## config.mk

```make
export PLATFORM = ihp-sg13g2
export DESIGN_NAME = m2_sram_writer
export DESIGN_NICKNAME = d
export VERILOG_FILES = /design/src/rtl/m2_sram_writer.sv
export SDC_FILE = /design/constraint.sdc
export NUM_CORES = 1
export LEC_CHECK = 0
export ABC_AREA = 1
export BUFFER_PORTS_ARGS = -buffer_cell sg13g2_buf_2
export CAP_MARGIN = 10
export CORE_ASPECT_RATIO = 1.25
export CORE_MARGIN = 18
export CORE_UTILIZATION = 59
export CTS_CLUSTER_DIAMETER = 120
export DETAILED_ROUTE_END_ITERATION = 10
export PLACE_DENSITY_LB_ADDON = 0.25
export REMOVE_ABC_BUFFERS = 1
export SLEW_MARGIN = 10
export SYNTH_ARGS = -nofsm -noshare
export SYNTH_HDL_FRONTEND = slang
export SYNTH_SLANG_ARGS = --single-unit
export TNS_END_PERCENT = 1
```

## constraint.sdc

```tcl
create_clock -name clk -period 5 [get_ports clk]
set_input_delay 0.5 -clock clk [delete_from_list [all_inputs] [get_ports clk]]
set_output_delay 0.5 -clock clk [all_outputs]
set_load 0.1 [all_outputs]
```

## src/rtl/m2_sram_writer.sv

```systemverilog
// m2_sram_writer: reads one 8x8 block of S values, clips each to 8 bits and writes pixel pairs to SRAM.
// Rev 1.0
`default_nettype none

module m2_sram_writer #(
  parameter logic [17:0] Y_BASE           = 18'd0,
  parameter logic [17:0] U_BASE           = 18'd38400,
  parameter logic [17:0] V_BASE           = 18'd57600,
  parameter int          Y_WORDS_PER_ROW  = 160,
  parameter int          UV_WORDS_PER_ROW = 80
) (
  input  logic        clk,
  input  logic        reset,
  input  logic        start,
  input  logic [1:0]  segment,
  input  logic [4:0]  block_row,
  input  logic [5:0]  block_col,
  output logic [5:0]  S_RAM_address,
  input  logic [31:0] S_RAM_read_data,
  output logic [17:0] SRAM_address,
  output logic [15:0] SRAM_write_data,
  output logic        SRAM_we_n,
  output logic        busy,
  output logic        done
);

  typedef enum logic [2:0] {
    IDLE = 3'd0,
    LI_0 = 3'd1,
    LI_1 = 3'd2,
    CC_0 = 3'd3,
    CC_1 = 3'd4,
    DONE = 3'd5
  } state_t;

  state_t      state, state_nxt;
  logic [1:0]  seg_q, seg_nxt;
  logic [4:0]  row_q, row_nxt;
  logic [5:0]  col_q, col_nxt;
  logic [5:0]  cc_q, cc_nxt;
  logic [7:0]  even_q, even_nxt;
  logic [5:0]  s_addr_nxt;
  logic [17:0] sram_addr_nxt;
  logic [15:0] wdata_nxt;
  logic        we_n_nxt, busy_nxt, done_nxt;

  logic [7:0]  clip_val;
  logic [7:0]  pix_row;
  logic [17:0] row_off_y, row_off_uv, seg_base, seg_row_off, word_addr;

  // Constant multiply expanded into a sum of shifted copies of the operand.
  function automatic logic [17:0] mul_const(input logic [17:0] a, input int k);
    logic [17:0] acc;
    acc = '0;
    for (int b = 0; b < 18; b++) begin
      if (k[b]) acc = acc + (a << b);
    end
    return acc;
  endfunction

  always_comb begin
    clip_val = S_RAM_read_data[7:0];
    if ($signed(S_RAM_read_data) < 32'sd0)
      clip_val = 8'h00;
    else if ($signed(S_RAM_read_data) > 32'sd255)
      clip_val = 8'hFF;
  end

  // Word k = cc_q[5:1]: image row offset cc_q[5:3], word column cc_q[2:1].
  assign pix_row    = {row_q, cc_q[5:3]};
  assign row_off_y  = mul_const({10'd0, pix_row}, Y_WORDS_PER_ROW);
  assign row_off_uv = mul_const({10'd0, pix_row}, UV_WORDS_PER_ROW);

  always_comb begin
    seg_base    = V_BASE;
    seg_row_off = row_off_uv;
    case (seg_q)
      2'd0: begin
        seg_base    = Y_BASE;
        seg_row_off = row_off_y;
      end
      2'd1: seg_base = U_BASE;
      default: seg_base = V_BASE;
    endcase
  end

  assign word_addr = seg_base + seg_row_off + {10'd0, col_q, 2'b00} + {16'd0, cc_q[2:1]};

  always_comb begin
    state_nxt     = state;
    seg_nxt       = seg_q;
    row_nxt       = row_q;
    col_nxt       = col_q;
    cc_nxt        = cc_q;
    even_nxt      = even_q;
    s_addr_nxt    = S_RAM_address;
    sram_addr_nxt = SRAM_address;
    wdata_nxt     = SRAM_write_data;
    we_n_nxt      = 1'b1;
    busy_nxt      = busy;
    done_nxt      = 1'b0;
    case (state)
      IDLE: begin
        if (start) begin
          seg_nxt   = segment;
          row_nxt   = block_row;
          col_nxt   = block_col;
          cc_nxt    = 6'd0;
          busy_nxt  = 1'b1;
          state_nxt = LI_0;
        end
      end
      LI_0: begin
        s_addr_nxt = 6'd0;
        state_nxt  = LI_1;
      end
      LI_1: begin
        s_addr_nxt = 6'd1;
        state_nxt  = CC_0;
      end
      CC_0: begin
        even_nxt = clip_val;
        if (cc_q < 6'd62) s_addr_nxt = cc_q + 6'd2;
        cc_nxt    = cc_q + 6'd1;
        state_nxt = CC_1;
      end
      CC_1: begin
        wdata_nxt     = {even_q, clip_val};
        we_n_nxt      = 1'b0;
        sram_addr_nxt = word_addr;
        if (cc_q < 6'd62) s_addr_nxt = cc_q + 6'd2;
        cc_nxt    = cc_q + 6'd1;
        state_nxt = (cc_q == 6'd63) ? DONE : CC_0;
      end
      DONE: begin
        busy_nxt  = 1'b0;
        done_nxt  = 1'b1;
        state_nxt = IDLE;
      end
      default: state_nxt = IDLE;
    endcase
  end

  always_ff @(posedge clk or negedge reset) begin
    if (!reset) begin
      state           <= IDLE;
      seg_q           <= 2'd0;
      row_q           <= 5'd0;
      col_q           <= 6'd0;
      cc_q            <= 6'd0;
      even_q          <= 8'd0;
      S_RAM_address   <= 6'd0;
      SRAM_address    <= 18'd0;
      SRAM_write_data <= 16'd0;
      SRAM_we_n       <= 1'b1;
      busy            <= 1'b0;
      done            <= 1'b0;
    end else begin
      state           <= state_nxt;
      seg_q           <= seg_nxt;
      row_q           <= row_nxt;
      col_q           <= col_nxt;
      cc_q            <= cc_nxt;
      even_q          <= even_nxt;
      S_RAM_address   <= s_addr_nxt;
      SRAM_address    <= sram_addr_nxt;
      SRAM_write_data <= wdata_nxt;
      SRAM_we_n       <= we_n_nxt;
      busy            <= busy_nxt;
      done            <= done_nxt;
    end
  end

endmodule

`default_nettype wire

```

==> run_summary.xml, run 1 <==
<?xml version="1.0" encoding="UTF-8"?>
<metrics>
  <group name="placed_design">
    <metric name="dp_hpwl" unit="mm">9.78</metric>
    <metric name="io_buffer_count" unit="">89</metric>
    <metric name="globalplace.congestion" unit="">0.582</metric>
    <metric name="pre_cts_slack" unit="ps">3130</metric>
  </group>
  <group name="timing">
    <metric name="rsz0062_at_grt" unit="">false</metric>
    <metric name="worstMarginPinSlew" unit="ps">475</metric>
    <metric name="final.min_clock_period" unit="ps">1920</metric>
    <metric name="setup_total_negative_slack" unit="ps">0</metric>
    <metric name="pins_over_their_fanout_limit" unit="">1</metric>
    <metric name="max_clock_freq" unit="GHz">0.521</metric>
    <metric name="fin_worst_skew" unit="ps">5.14</metric>
    <metric name="finalMaxSlewViolations" unit="">0</metric>
    <metric name="timing.slew.headroom" unit="">0.811</metric>
    <metric name="hold_ws" unit="ps">291</metric>
    <metric name="setup_slack" unit="ps">3080</metric>
    <metric name="timing.final.crit_share" unit="">0.384</metric>
    <metric name="final-setup-viol-count" unit="">0</metric>
    <metric name="timing_hold_violations_final" unit="">0</metric>
  </group>
  <group name="clocking">
    <metric name="cts_post_setup_buffers_inserted" unit="">0</metric>
    <metric name="cts_resized" unit="">0</metric>
    <metric name="insertion_delay" unit="ps">330</metric>
    <metric name="cts_sinks" unit="">72</metric>
    <metric name="cts_max_path_buffers" unit="">2</metric>
    <metric name="tritoncts" unit="">built</metric>
    <metric name="path_clk_slew" unit="ps">30</metric>
    <metric name="numCtsBuffers" unit="">17</metric>
    <metric name="clk_root_buffer_cell" unit="">sg13g2_buf_4</metric>
    <metric name="htree_levels" unit="">4</metric>
    <metric name="post_cts_hold_buffer_count" unit="">0</metric>
  </group>
  <group name="setup_path">
    <metric name="timing.critical_path.from_type" unit="">flop</metric>
    <metric name="cp.arrival" unit="ps">2140</metric>
    <metric name="worst-r2r-setup-slack" unit="ps">3080</metric>
    <metric name="critical_path_class" unit="">reg -&gt; reg</metric>
    <metric name="critPathMaxFanout" unit="">6</metric>
    <metric name="worstSetupEndpointType" unit="">flop</metric>
    <metric name="worst_ep_required_time" unit="ps">5220</metric>
  </group>
  <group name="power_and_ir_drop">
    <metric name="clock_power_share" unit="">0.328</metric>
    <metric name="vdd_ir_drop_max" unit="mV">1.11</metric>
    <metric name="total_power" unit="mW">1.22</metric>
    <metric name="p_per_area" unit="nW/µm²">152</metric>
    <metric name="power.switching_fraction" unit="">0.162</metric>
    <metric name="power_switching" unit="µW">197</metric>
    <metric name="seq_power_share" unit="">0.624</metric>
    <metric name="cell_int_power" unit="mW">1.02</metric>
    <metric name="power.static_leakage" unit="nW">246</metric>
    <metric name="power.combinational.fraction" unit="">0.048</metric>
  </group>
  <group name="finish">
    <metric name="sequential_cell_area" unit="µm²">3530</metric>
    <metric name="post-route-util" unit="">0.717</metric>
    <metric name="post_route_cells_drive_above_1_share" unit="">0.208</metric>
    <metric name="nets" unit="">600</metric>
    <metric name="n_fill_cell" unit="">535</metric>
    <metric name="antenna_cells_inserted" unit="">0</metric>
    <metric name="area_growth_syn_to_fin" unit="%">19.0</metric>
    <metric name="multi_input_comb_area" unit="µm²">2690</metric>
  </group>
  <group name="hold_path">
    <metric name="worstHoldPathType" unit="">reg -&gt; reg</metric>
  </group>
  <group name="global_route">
    <metric name="globalRoute.totalOverflow" unit="">0</metric>
    <metric name="via_count_of_the_first_global_routing_pass" unit="">3204</metric>
    <metric name="grt_max_degree" unit="">17</metric>
    <metric name="number_of_antenna_violations_at_the_first_check_in_global_routing" unit="">0</metric>
    <metric name="groute.usage.overall" unit="">0.0869</metric>
    <metric name="grt_first_pass_wirelength" unit="mm">20.0</metric>
  </group>
  <group name="status">
    <metric name="status" unit="">complete, but fails checks</metric>
    <metric name="violations_in_the_final_reports" unit="">fanout limit</metric>
  </group>
  <group name="drt">
    <metric name="route.vias.total" unit="">3127</metric>
    <metric name="wire_length_after_detailed_routing" unit="mm">12.2</metric>
    <metric name="routed_wire_length_per_instance" unit="µm">21.9</metric>
    <metric name="router_iterations_before_antenna_repair" unit="">4</metric>
    <metric name="drt_first_iter_violations" unit="">196</metric>
    <metric name="post-route-drc-count" unit="">0</metric>
    <metric name="routed_via_density" unit="">5.60</metric>
    <metric name="drtAntennaViolNets" unit="">0</metric>
  </group>
  <group name="yosys">
    <metric name="synth.yosys.seq_area_share" unit="">0.526</metric>
    <metric name="syn-mean-instance-area" unit="µm²">15.6</metric>
    <metric name="netlist-cell-type-count" unit="">27</metric>
    <metric name="synth-warning-count" unit="">1</metric>
    <metric name="synthCells" unit="">430</metric>
    <metric name="summed_instance_area_of_the_synthesized_netlist" unit="µm²">6710</metric>
    <metric name="postSynth.topFlopCell" unit="">sg13g2_dfrbpq_1</metric>
    <metric name="ys_ff_latch" unit="">72</metric>
  </group>
  <group name="floorplan">
    <metric name="std_cell_rows" unit="">31</metric>
    <metric name="start_util" unit="">0.602</metric>
    <metric name="design.core.area" unit="µm²">11100</metric>
    <metric name="io-pin-count" unit="">91</metric>
    <metric name="die_area" unit="µm²">20400</metric>
    <metric name="die_width" unit="µm">131</metric>
    <metric name="nWellTaps" unit="">0</metric>
    <metric name="die_h" unit="µm">155</metric>
  </group>
  <group name="flow_run">
    <metric name="timing.max_cap.violations" unit="">0</metric>
  </group>
</metrics>
-- power by group through the flow --
stage / sequential [mW] / combinational, mW / clock [mW]
finish: 0.759 / 0.0582 / 0.400
global route: 0.759 / 0.0622 / 0.431
CTS: 0.759 / 0.0587 / 0.408
detailed placement: 0.766 / 0.0584 / 0
global placement: 0.766 / 0.0576 / 0
floorplan: 0.788 / 0.00797 / 0
-- through the flow --
step | cell area, µm² | std cells
after floorplan | 6540 | 417
after global placement | 7550 | 533
after detailed placement | 7550 | 533
after CTS | 7980 | 558
after global routing | 7980 | 558
final | 7980 | 558
-- worst max-delay path, cell delays in order, from the launching register on --
cell             delay (ps)
sg13g2_dfrbpq_1         210
sg13g2_buf_1            120
sg13g2_nor2_1            70
sg13g2_o21ai_1          110
sg13g2_nand2_1           50
sg13g2_nand3_1           90
sg13g2_nand3_1           90
sg13g2_nand2_1          120
sg13g2_o21ai_1          250
sg13g2_nand3_1          180
sg13g2_nand2_1           70
sg13g2_nand2_1           50
sg13g2_nand2_1           70
sg13g2_nand3_1          120
sg13g2_nand2_1           70
sg13g2_nand2_2           50
sg13g2_nand3_1           40
sg13g2_nand2_1           40
-- worst paths after layout --
| path | depth (start not counted) | to | from |
|---|---|---|---|
| min in group asynchronous | 1 | SRAM_address[0] | reset |
| max in group asynchronous | 4 | SRAM_write_data[7] | reset |
| worst max-delay path | 17 | SRAM_address[15] | cc_q[4] |
| worst max register to register | 17 | SRAM_address[15] | cc_q[4] |
| worst min-delay path | 2 | SRAM_write_data[12] | even_q[4] |
| worst min register to register | 2 | SRAM_write_data[12] | even_q[4] |
-- cells in the mapped netlist (all sizes together), types with 5 or more instances --
cell type  instances  share of area
xnor2             12          0.026
a21oi             53          0.073
dfrbpq            72           0.53
o21ai             26          0.035
inv               56          0.047
a21o               6          0.011
nor3               7         0.0095
nor2              52          0.058
mux2              14          0.038
buf               13          0.025
nand3             29          0.039
nand2             67          0.075
nor4               5         0.0081
-- registers in the layout (all words and copies together), names as in the netlist --
register	cells
SRAM_write_data	16
col_q	6
done	1
state	3
SRAM_address	17
seg_q	2
cc_q	6
busy	1
SRAM_we_n	1
row_q	5
even_q	8
S_RAM_address	6
-- metal layers --
| layer | GRT usage | up-vias | wire length (µm) |
|---|---|---|---|
| Metal1 | - | 1715 | - |
| Metal2 | 0.227 | 1368 | 6580 |
| Metal3 | 0.130 | 44 | 5250 |
| Metal4 | 0.00519 | 0 | 368 |
| Metal5 | 0 | - | 0 |
-- cell families after synthesis --
family,share of synthesized area
AOI/OAI and AO/OA,0.127
xor gates and xnor gates,0.0346
buffers and inverters,0.0720
DFF,0.526
muxes,0.0379
other,0.00108
and+or+nand+nor,0.202
-- cell type report --
cell class / count / area share
Sequential cell: 72 / 0.442
Clock inverter: 8 / 0.00546
Inverter: 56 / 0.0398
Multi-Input combinational cell: 288 / 0.337
Clock buffer: 17 / 0.0491
Timing Repair Buffer: 116 / 0.126
Tie cell: 1 / 0.000909
-- placed cells by master (no fill, tap or decap) --
cell             synthesis  final
sg13g2_buf_2             0     89
sg13g2_dfrbpq_1         72     72
sg13g2_inv_1            55     63
sg13g2_nand2_1          63     63
sg13g2_a21oi_1          51     51
sg13g2_nor2_1           49     49
sg13g2_nand3_1          29     29
sg13g2_buf_1            10     27
sg13g2_o21ai_1          26     26
sg13g2_buf_8             2     16
sg13g2_mux2_1           14     14
sg13g2_xnor2_1          12     12
sg13g2_nor3_1            7      7
sg13g2_a21o_1            6      6
sg13g2_nor4_1            5      5
sg13g2_nand2_2           4      4
sg13g2_xor2_1            4      4
sg13g2_nor2b_1           4      4
sg13g2_nor2_2            3      3
sg13g2_a22oi_1           3      3
sg13g2_nand2b_1          3      3
sg13g2_a21oi_2           2      2
sg13g2_nand4_1           1      1
sg13g2_inv_8             1      1
sg13g2_and2_1            1      1
sg13g2_a221oi_1          1      1
sg13g2_tielo             1      1
sg13g2_buf_4             0      1
No activity file was read; power rests on OpenSTA's default activity.
==> run 2: changes to the inputs <==
--- a/config.mk
+++ b/config.mk
@@ -5,12 +5,12 @@
 export SDC_FILE = /design/constraint.sdc
 export NUM_CORES = 1
 export LEC_CHECK = 0
-export ABC_AREA = 1
+export ABC_AREA = 0
 export BUFFER_PORTS_ARGS = -buffer_cell sg13g2_buf_2
 export CAP_MARGIN = 10
 export CORE_ASPECT_RATIO = 1.25
 export CORE_MARGIN = 18
-export CORE_UTILIZATION = 59
+export CORE_UTILIZATION = 51
 export CTS_CLUSTER_DIAMETER = 120
 export DETAILED_ROUTE_END_ITERATION = 10
 export PLACE_DENSITY_LB_ADDON = 0.25
==> constraint.sdc (replaced) <==
create_clock -name clk -period 1.7 [get_ports clk]
set_input_delay 0.17 -clock clk [delete_from_list [all_inputs] [get_ports clk]]
set_output_delay 0.17 -clock clk [all_outputs]
set_load 0.1 [all_outputs]
==> run_summary.xml, run 2 <==
<?xml version="1.0" encoding="UTF-8"?>
<metrics>
  <group name="setup_path">
    <metric name="crit_path_cell_trace" unit="">buf_8 -&gt; xor2_1 -&gt; nor3_2 -&gt; buf_1 -&gt; nor3_2 -&gt; a221oi_1 -&gt; buf_2 -&gt; o21ai_1 -&gt; buf_1 -&gt; and3_2 -&gt; nand3_1 -&gt; a221oi_1</metric>
    <metric name="worstSetupEndpointType" unit="">flop</metric>
    <metric name="critical_path_max_stage_delay" unit="ps">210</metric>
    <metric name="critical_path.reg2reg.endpoint" unit="">SRAM_address[16]</metric>
    <metric name="slowest_cell_on_crit_path" unit="">sg13g2_dfrbpq_2</metric>
    <metric name="cp.arrival" unit="ps">1910</metric>
    <metric name="critical_path_class" unit="">reg -&gt; reg</metric>
    <metric name="worst_reg2reg_path_startpoint" unit="">row_q[0]</metric>
    <metric name="worst-r2r-setup-slack" unit="ps">-20</metric>
    <metric name="timing.critical_path.from_type" unit="">flop</metric>
    <metric name="critPathMaxFanout" unit="">5</metric>
    <metric name="worst_ep_required_time" unit="ps">1900</metric>
    <metric name="cp_top_family" unit="">simple AND/OR/NAND/NOR gates</metric>
    <metric name="critPathBufInv" unit="">4</metric>
    <metric name="reg2regPathDepth" unit="">12</metric>
  </group>
  <group name="yosys">
    <metric name="synthCells" unit="">490</metric>
    <metric name="netlist-cell-type-count" unit="">33</metric>
    <metric name="yosys.area_share.xor_xnor" unit="">0.0423</metric>
    <metric name="synth_largest_area_cell" unit="">sg13g2_dfrbpq_1</metric>
    <metric name="post_synth_main_area_contributors" unit="">sg13g2_dfrbpq_1, sg13g2_mux2_1, sg13g2_o21ai_1</metric>
    <metric name="post_synthesis_compound_gate_area_fraction" unit="">0.141</metric>
    <metric name="synth_comb_area_leader" unit="">simple AND/OR/NAND/NOR gates</metric>
    <metric name="synth.yosys.seq_area_share" unit="">0.447</metric>
    <metric name="ys_ff_latch" unit="">72</metric>
    <metric name="yosys.cell_count.top_type" unit="">sg13g2_dfrbpq_1</metric>
    <metric name="postSynth.topFlopCell" unit="">sg13g2_dfrbpq_1</metric>
    <metric name="summed_instance_area_of_the_synthesized_netlist" unit="µm²">7890</metric>
    <metric name="muxShareOfSynthArea" unit="">0.106</metric>
    <metric name="syn-mean-instance-area" unit="µm²">16.1</metric>
    <metric name="synth_largest_type_area_fraction" unit="">0.447</metric>
    <metric name="simple_gate_share_of_the_synthesized_area" unit="">0.200</metric>
    <metric name="synth_top_cells_by_count" unit="">sg13g2_dfrbpq_1, sg13g2_mux2_1, sg13g2_o21ai_1, sg13g2_nand2_1, sg13g2_a21oi_1</metric>
    <metric name="synth-warning-count" unit="">1</metric>
  </group>
  <group name="placed_design">
    <metric name="globalplace.congestion" unit="">0.513</metric>
    <metric name="dp_hpwl" unit="mm">13.2</metric>
    <metric name="pre_cts_slack" unit="ps">-108</metric>
    <metric name="dp_cells" unit="">663</metric>
    <metric name="placed_cell_area" unit="µm²">9290</metric>
    <metric name="io_buffer_count" unit="">89</metric>
  </group>
  <group name="timing">
    <metric name="worstMarginPinSlew" unit="ps">346</metric>
    <metric name="timing_hold_violations_final" unit="">0</metric>
    <metric name="timing.final.crit_share" unit="">1.01</metric>
    <metric name="hold_ws" unit="ps">29.6</metric>
    <metric name="final.min_clock_period" unit="ps">1720</metric>
    <metric name="final-setup-viol-count" unit="">2</metric>
    <metric name="rsz0062_at_grt" unit="">true</metric>
    <metric name="timing.slew.headroom" unit="">0.862</metric>
    <metric name="pins_over_their_fanout_limit" unit="">1</metric>
    <metric name="setup_total_negative_slack" unit="ps">-24.9</metric>
    <metric name="finalMaxSlewViolations" unit="">0</metric>
    <metric name="fin_worst_skew" unit="ps">6.21</metric>
    <metric name="setup_slack" unit="ps">-15.0</metric>
    <metric name="max_clock_freq" unit="GHz">0.583</metric>
  </group>
  <group name="finish">
    <metric name="layout_common_cells" unit="">sg13g2_buf_2, sg13g2_buf_1, sg13g2_dfrbpq_1</metric>
    <metric name="area_growth_syn_to_fin" unit="%">28.2</metric>
    <metric name="largest_register_ffs" unit="">17</metric>
    <metric name="nets" unit="">756</metric>
    <metric name="post-route-util" unit="">0.671</metric>
    <metric name="register_containing_the_most_flip_flops_in_the_final_layout" unit="">SRAM_address</metric>
    <metric name="layoutNonFillerInstCount" unit="">714</metric>
    <metric name="finalInstanceArea" unit="µm²">10100</metric>
    <metric name="biggest_registers_after_layout" unit="">SRAM_address (17), SRAM_write_data (16), even_q (8)</metric>
    <metric name="n_fill_cell" unit="">755</metric>
    <metric name="post_route_cells_drive_above_1_share" unit="">0.210</metric>
    <metric name="antenna_cells_inserted" unit="">0</metric>
  </group>
  <group name="clocking">
    <metric name="clk_root_buffer_cell" unit="">sg13g2_buf_4</metric>
    <metric name="cts_max_path_buffers" unit="">2</metric>
    <metric name="htree_levels" unit="">4</metric>
    <metric name="insertion_delay" unit="ps">340</metric>
    <metric name="path_clk_slew" unit="ps">30</metric>
    <metric name="tritoncts" unit="">built</metric>
    <metric name="numCtsBuffers" unit="">17</metric>
    <metric name="cts_sinks" unit="">72</metric>
  </group>
  <group name="drt">
    <metric name="drt_first_iter_violations" unit="">181</metric>
    <metric name="route.vias.total" unit="">4234</metric>
    <metric name="post-route-drc-count" unit="">0</metric>
    <metric name="wire_length_after_detailed_routing" unit="mm">16.5</metric>
    <metric name="routed_via_density" unit="">5.93</metric>
    <metric name="drtAntennaViolNets" unit="">0</metric>
    <metric name="router_iterations_before_antenna_repair" unit="">4</metric>
    <metric name="routed_wire_length_per_instance" unit="µm">23.1</metric>
  </group>
  <group name="global_route">
    <metric name="grt_max_degree" unit="">17</metric>
    <metric name="via_count_of_the_first_global_routing_pass" unit="">4095</metric>
    <metric name="number_of_antenna_violations_at_the_first_check_in_global_routing" unit="">0</metric>
    <metric name="grt_first_pass_wirelength" unit="mm">26.0</metric>
    <metric name="globalRoute.totalOverflow" unit="">0</metric>
    <metric name="groute.usage.overall" unit="">0.0871</metric>
  </group>
  <group name="hold_path">
    <metric name="hold_start" unit="">segment[1]</metric>
    <metric name="worst_hold_path.num_cells" unit="">2</metric>
    <metric name="worstHoldPathType" unit="">in -&gt; reg</metric>
    <metric name="terminating_pin_of_the_worst_hold_path" unit="">seg_q[1]</metric>
  </group>
  <group name="power_and_ir_drop">
    <metric name="power.static_leakage" unit="nW">377</metric>
    <metric name="p_per_area" unit="nW/µm²">1040</metric>
    <metric name="total_power" unit="mW">10.5</metric>
    <metric name="vdd_ir_drop_max" unit="mV">14.1</metric>
  </group>
  <group name="status">
    <metric name="status" unit="">complete, but fails checks</metric>
    <metric name="violations_in_the_final_reports" unit="">fanout limit, setup timing</metric>
  </group>
  <group name="floorplan">
    <metric name="die_width" unit="µm">147</metric>
    <metric name="start_util" unit="">0.523</metric>
    <metric name="io-pin-count" unit="">91</metric>
    <metric name="die_h" unit="µm">175</metric>
    <metric name="std_cell_rows" unit="">36</metric>
    <metric name="nWellTaps" unit="">0</metric>
    <metric name="design.core.area" unit="µm²">15100</metric>
    <metric name="die_area" unit="µm²">25800</metric>
  </group>
  <group name="flow_run">
    <metric name="timing.max_cap.violations" unit="">0</metric>
  </group>
</metrics>
[run 2: kinds of logic after synthesis]
group / Yosys count
simple gates: 173
compound gates: 109
flops: 72
buf+inv: 66
mux: 46
xor+xnor: 23
other cells: 1
[run 2: layer usage]
metal   up-vias  wire, µm  part of all wire  global-route usage
Metal1     2230         -                 -                   -
Metal4        0       622             0.038                   0
Metal5        -         0                 0                   0
Metal3      125      7040              0.43               0.132
Metal2     1879      8860              0.54               0.227
[run 2: where the power goes]
part / internal [mW] / total, mW / switching, mW
clock: 0.723 / 1.19 / 0.462
sequential: 3.36 / 3.70 / 0.334
combinational: 2.11 / 5.66 / 3.55
total: 6.20 / 10.5 / 4.35
[run 2: worst max-delay path by stage]
stage | start | to | depth (start not counted)
2_1_floorplan | state[2] | SRAM_address[14] | 7
3_3_place_gp | row_q[2] | SRAM_address[16] | 12
3_5_place_dp | cc_q[4] | SRAM_address[14] | 8
4_1_cts | cc_q[5] | SRAM_address[16] | 10
5_1_grt | row_q[0] | SRAM_address[11] | 13
6_report | row_q[0] | SRAM_address[16] | 12
[run 2: what timing repair did]
item | in CTS | in global routing
setup buffers | 4 | 15
pin swaps | 9 | 29
hold buffers | 0 | 7
hold endpoints to repair | 0 | 7
endpoints found under the setup margin | 6 | 7
resized for setup | 8 | 21
[run 2: final cells by class]
| class | count | area [µm²] | share of cell area |
|---|---|---|---|
| flip-flops and latches | 72 | 3530 | 0.349 |
| clock inverters | 8 | 43.5 | 0.00430 |
| inverters | 27 | 147 | 0.0145 |
| repair buffers | 238 | 2100 | 0.207 |
| clock buffers | 17 | 392 | 0.0387 |
| tie cells | 1 | 7.26 | 0.000717 |
| multi-input cells | 351 | 3900 | 0.385 |
==> run 3: changes to the inputs <==
--- a/config.mk
+++ b/config.mk
@@ -19,4 +19,4 @@
 export SYNTH_ARGS = -nofsm -noshare
 export SYNTH_HDL_FRONTEND = slang
 export SYNTH_SLANG_ARGS = --single-unit
-export TNS_END_PERCENT = 1
+export TNS_END_PERCENT = 30
==> run_summary.xml, run 3 (synthesis gave the netlist of run 2 again) <==
<?xml version="1.0" encoding="UTF-8"?>
<metrics>
  <group name="drt">
    <metric name="routed_via_density" unit="">5.91</metric>
    <metric name="route.vias.total" unit="">4221</metric>
    <metric name="wire_length_after_detailed_routing" unit="mm">16.5</metric>
    <metric name="router_iterations_before_antenna_repair" unit="">4</metric>
    <metric name="dr_wl_metal3" unit="mm">7.03</metric>
    <metric name="post-route-drc-count" unit="">0</metric>
    <metric name="detail_route.wirelength.metal2" unit="mm">8.90</metric>
    <metric name="drtAntennaViolNets" unit="">0</metric>
    <metric name="metal4WireLength" unit="µm">594</metric>
    <metric name="drt_first_iter_violations" unit="">186</metric>
    <metric name="routed_wire_length_per_instance" unit="µm">23.1</metric>
  </group>
  <group name="floorplan">
    <metric name="design.core.area" unit="µm²">15100</metric>
    <metric name="die_area" unit="µm²">25800</metric>
    <metric name="start_util" unit="">0.523</metric>
    <metric name="nWellTaps" unit="">0</metric>
    <metric name="io-pin-count" unit="">91</metric>
    <metric name="die_width" unit="µm">147</metric>
    <metric name="die_h" unit="µm">175</metric>
    <metric name="std_cell_rows" unit="">36</metric>
  </group>
  <group name="finish">
    <metric name="nets" unit="">756</metric>
    <metric name="finalInstanceArea" unit="µm²">10100</metric>
    <metric name="register_containing_the_most_flip_flops_in_the_final_layout" unit="">SRAM_address</metric>
    <metric name="area_growth_syn_to_fin" unit="%">28.2</metric>
    <metric name="biggest_registers_after_layout" unit="">SRAM_address (17), SRAM_write_data (16), even_q (8)</metric>
    <metric name="largest_register_ffs" unit="">17</metric>
    <metric name="layout_common_cells" unit="">sg13g2_buf_2, sg13g2_buf_1, sg13g2_dfrbpq_1</metric>
    <metric name="antenna_cells_inserted" unit="">0</metric>
    <metric name="n_fill_cell" unit="">755</metric>
    <metric name="post_route_cells_drive_above_1_share" unit="">0.210</metric>
  </group>
  <group name="clocking">
    <metric name="htree_levels" unit="">4</metric>
    <metric name="tritoncts" unit="">built</metric>
    <metric name="path_clk_slew" unit="ps">30</metric>
    <metric name="cts_max_path_buffers" unit="">2</metric>
    <metric name="insertion_delay" unit="ps">340</metric>
    <metric name="cts_sinks" unit="">72</metric>
    <metric name="numCtsBuffers" unit="">17</metric>
    <metric name="clk_root_buffer_cell" unit="">sg13g2_buf_4</metric>
  </group>
  <group name="placed_design">
    <metric name="dp_hpwl" unit="mm">13.2</metric>
    <metric name="globalplace.congestion" unit="">0.513</metric>
    <metric name="placed_cell_area" unit="µm²">9290</metric>
    <metric name="io_buffer_count" unit="">89</metric>
    <metric name="pre_cts_slack" unit="ps">-108</metric>
  </group>
  <group name="timing">
    <metric name="max_clock_freq" unit="GHz">0.582</metric>
    <metric name="rsz0062_at_grt" unit="">true</metric>
    <metric name="final.min_clock_period" unit="ps">1720</metric>
    <metric name="finalMaxSlewViolations" unit="">0</metric>
    <metric name="timing.final.crit_share" unit="">1.01</metric>
    <metric name="hold_ws" unit="ps">30.4</metric>
    <metric name="fin_worst_skew" unit="ps">6.32</metric>
    <metric name="setup_total_negative_slack" unit="ps">-29.0</metric>
    <metric name="timing.slew.headroom" unit="">0.862</metric>
    <metric name="worstMarginPinSlew" unit="ps">346</metric>
    <metric name="pins_over_their_fanout_limit" unit="">1</metric>
    <metric name="timing_hold_violations_final" unit="">0</metric>
    <metric name="final-setup-viol-count" unit="">3</metric>
    <metric name="setup_slack" unit="ps">-16.8</metric>
  </group>
  <group name="setup_path">
    <metric name="cp.arrival" unit="ps">1910</metric>
    <metric name="critPathMaxFanout" unit="">5</metric>
    <metric name="timing.critical_path.from_type" unit="">flop</metric>
    <metric name="worstSetupEndpointType" unit="">flop</metric>
    <metric name="critical_path_class" unit="">reg -&gt; reg</metric>
    <metric name="worst_ep_required_time" unit="ps">1900</metric>
  </group>
  <group name="global_route">
    <metric name="via_count_of_the_first_global_routing_pass" unit="">4095</metric>
    <metric name="number_of_antenna_violations_at_the_first_check_in_global_routing" unit="">0</metric>
    <metric name="grt_first_pass_wirelength" unit="mm">26.0</metric>
    <metric name="globalRoute.totalOverflow" unit="">0</metric>
    <metric name="grt_max_degree" unit="">17</metric>
    <metric name="groute.usage.overall" unit="">0.0871</metric>
  </group>
  <group name="hold_path">
    <metric name="worstHoldPathType" unit="">in -&gt; reg</metric>
  </group>
  <group name="power_and_ir_drop">
    <metric name="power.static_leakage" unit="nW">377</metric>
    <metric name="p_per_area" unit="nW/µm²">1040</metric>
    <metric name="vdd_ir_drop_max" unit="mV">14.1</metric>
    <metric name="total_power" unit="mW">10.5</metric>
  </group>
  <group name="status">
    <metric name="status" unit="">complete, but fails checks</metric>
    <metric name="violations_in_the_final_reports" unit="">fanout limit, setup timing</metric>
  </group>
  <group name="flow_run">
    <metric name="timing.max_cap.violations" unit="">0</metric>
  </group>
</metrics>
==> run 3: final timing paths <==
kind	start	endpoint	slack, ps	cells past startpoint
max	row_q[0]	SRAM_address[16]	-20	12
min	segment[1]	seg_q[1]	30	2
max reg2reg	row_q[0]	SRAM_address[16]	-20	12
min reg2reg	SRAM_address[10]	SRAM_address[10]	280	2
max in group asynchronous	reset	state[0]	1140	3
min in group asynchronous	reset	seg_q[0]	210	2
==> run 3: where the power goes <==
part / total [mW] / internal (mW) / switching, mW
registers: 3.70 / 3.36 / 0.334
logic: 5.66 / 2.11 / 3.55
clock network: 1.18 / 0.723 / 0.461
==> run 3: layer usage <==
layer / GRT usage / up-vias / share of wire
Metal1: - / 2231 / -
Metal2: 0.227 / 1867 / 0.54
Metal3: 0.132 / 123 / 0.43
Metal4: 0 / 0 / 0.036
Metal5: 0 / - / 0
==> run 3: critical path: stages (launching register included) <==
cell and delay [ps]:
sg13g2_dfrbpq_2 210, sg13g2_buf_8 80, sg13g2_xor2_1 150, sg13g2_nor3_2 80
sg13g2_buf_1 100, sg13g2_nor3_2 110, sg13g2_a221oi_1 90, sg13g2_buf_2 100
sg13g2_o21ai_1 160, sg13g2_buf_1 110, sg13g2_and3_2 150, sg13g2_nand3_1 90
sg13g2_a221oi_1 130
==> run 3: stage by stage <==
step                      instances   util
after CTS                       692  0.648
after detailed placement        663  0.616
after global routing            714  0.671
final                           714  0.671
after global placement          663  0.616
after floorplan                 451      -
==> run 3: area by class of cell <==
cell class | count | area, µm² | area share
multi-input cells | 351 | 3900 | 0.385
flip-flops and latches | 72 | 3530 | 0.349
repair buffers | 238 | 2100 | 0.207
clock buffers | 17 | 392 | 0.0387
inverters | 27 | 147 | 0.0145
clock inverters | 8 | 43.5 | 0.00430
tie cells | 1 | 7.26 | 0.000717
==> run 3: what timing repair did <==
item,in CTS,in global routing
setup buffers,4,15
pin swaps,9,29
hold buffers,0,7
setup endpoints to repair,6,7
gates cloned,0,0
gates resized for setup,8,21
hold endpoints to repair,0,7
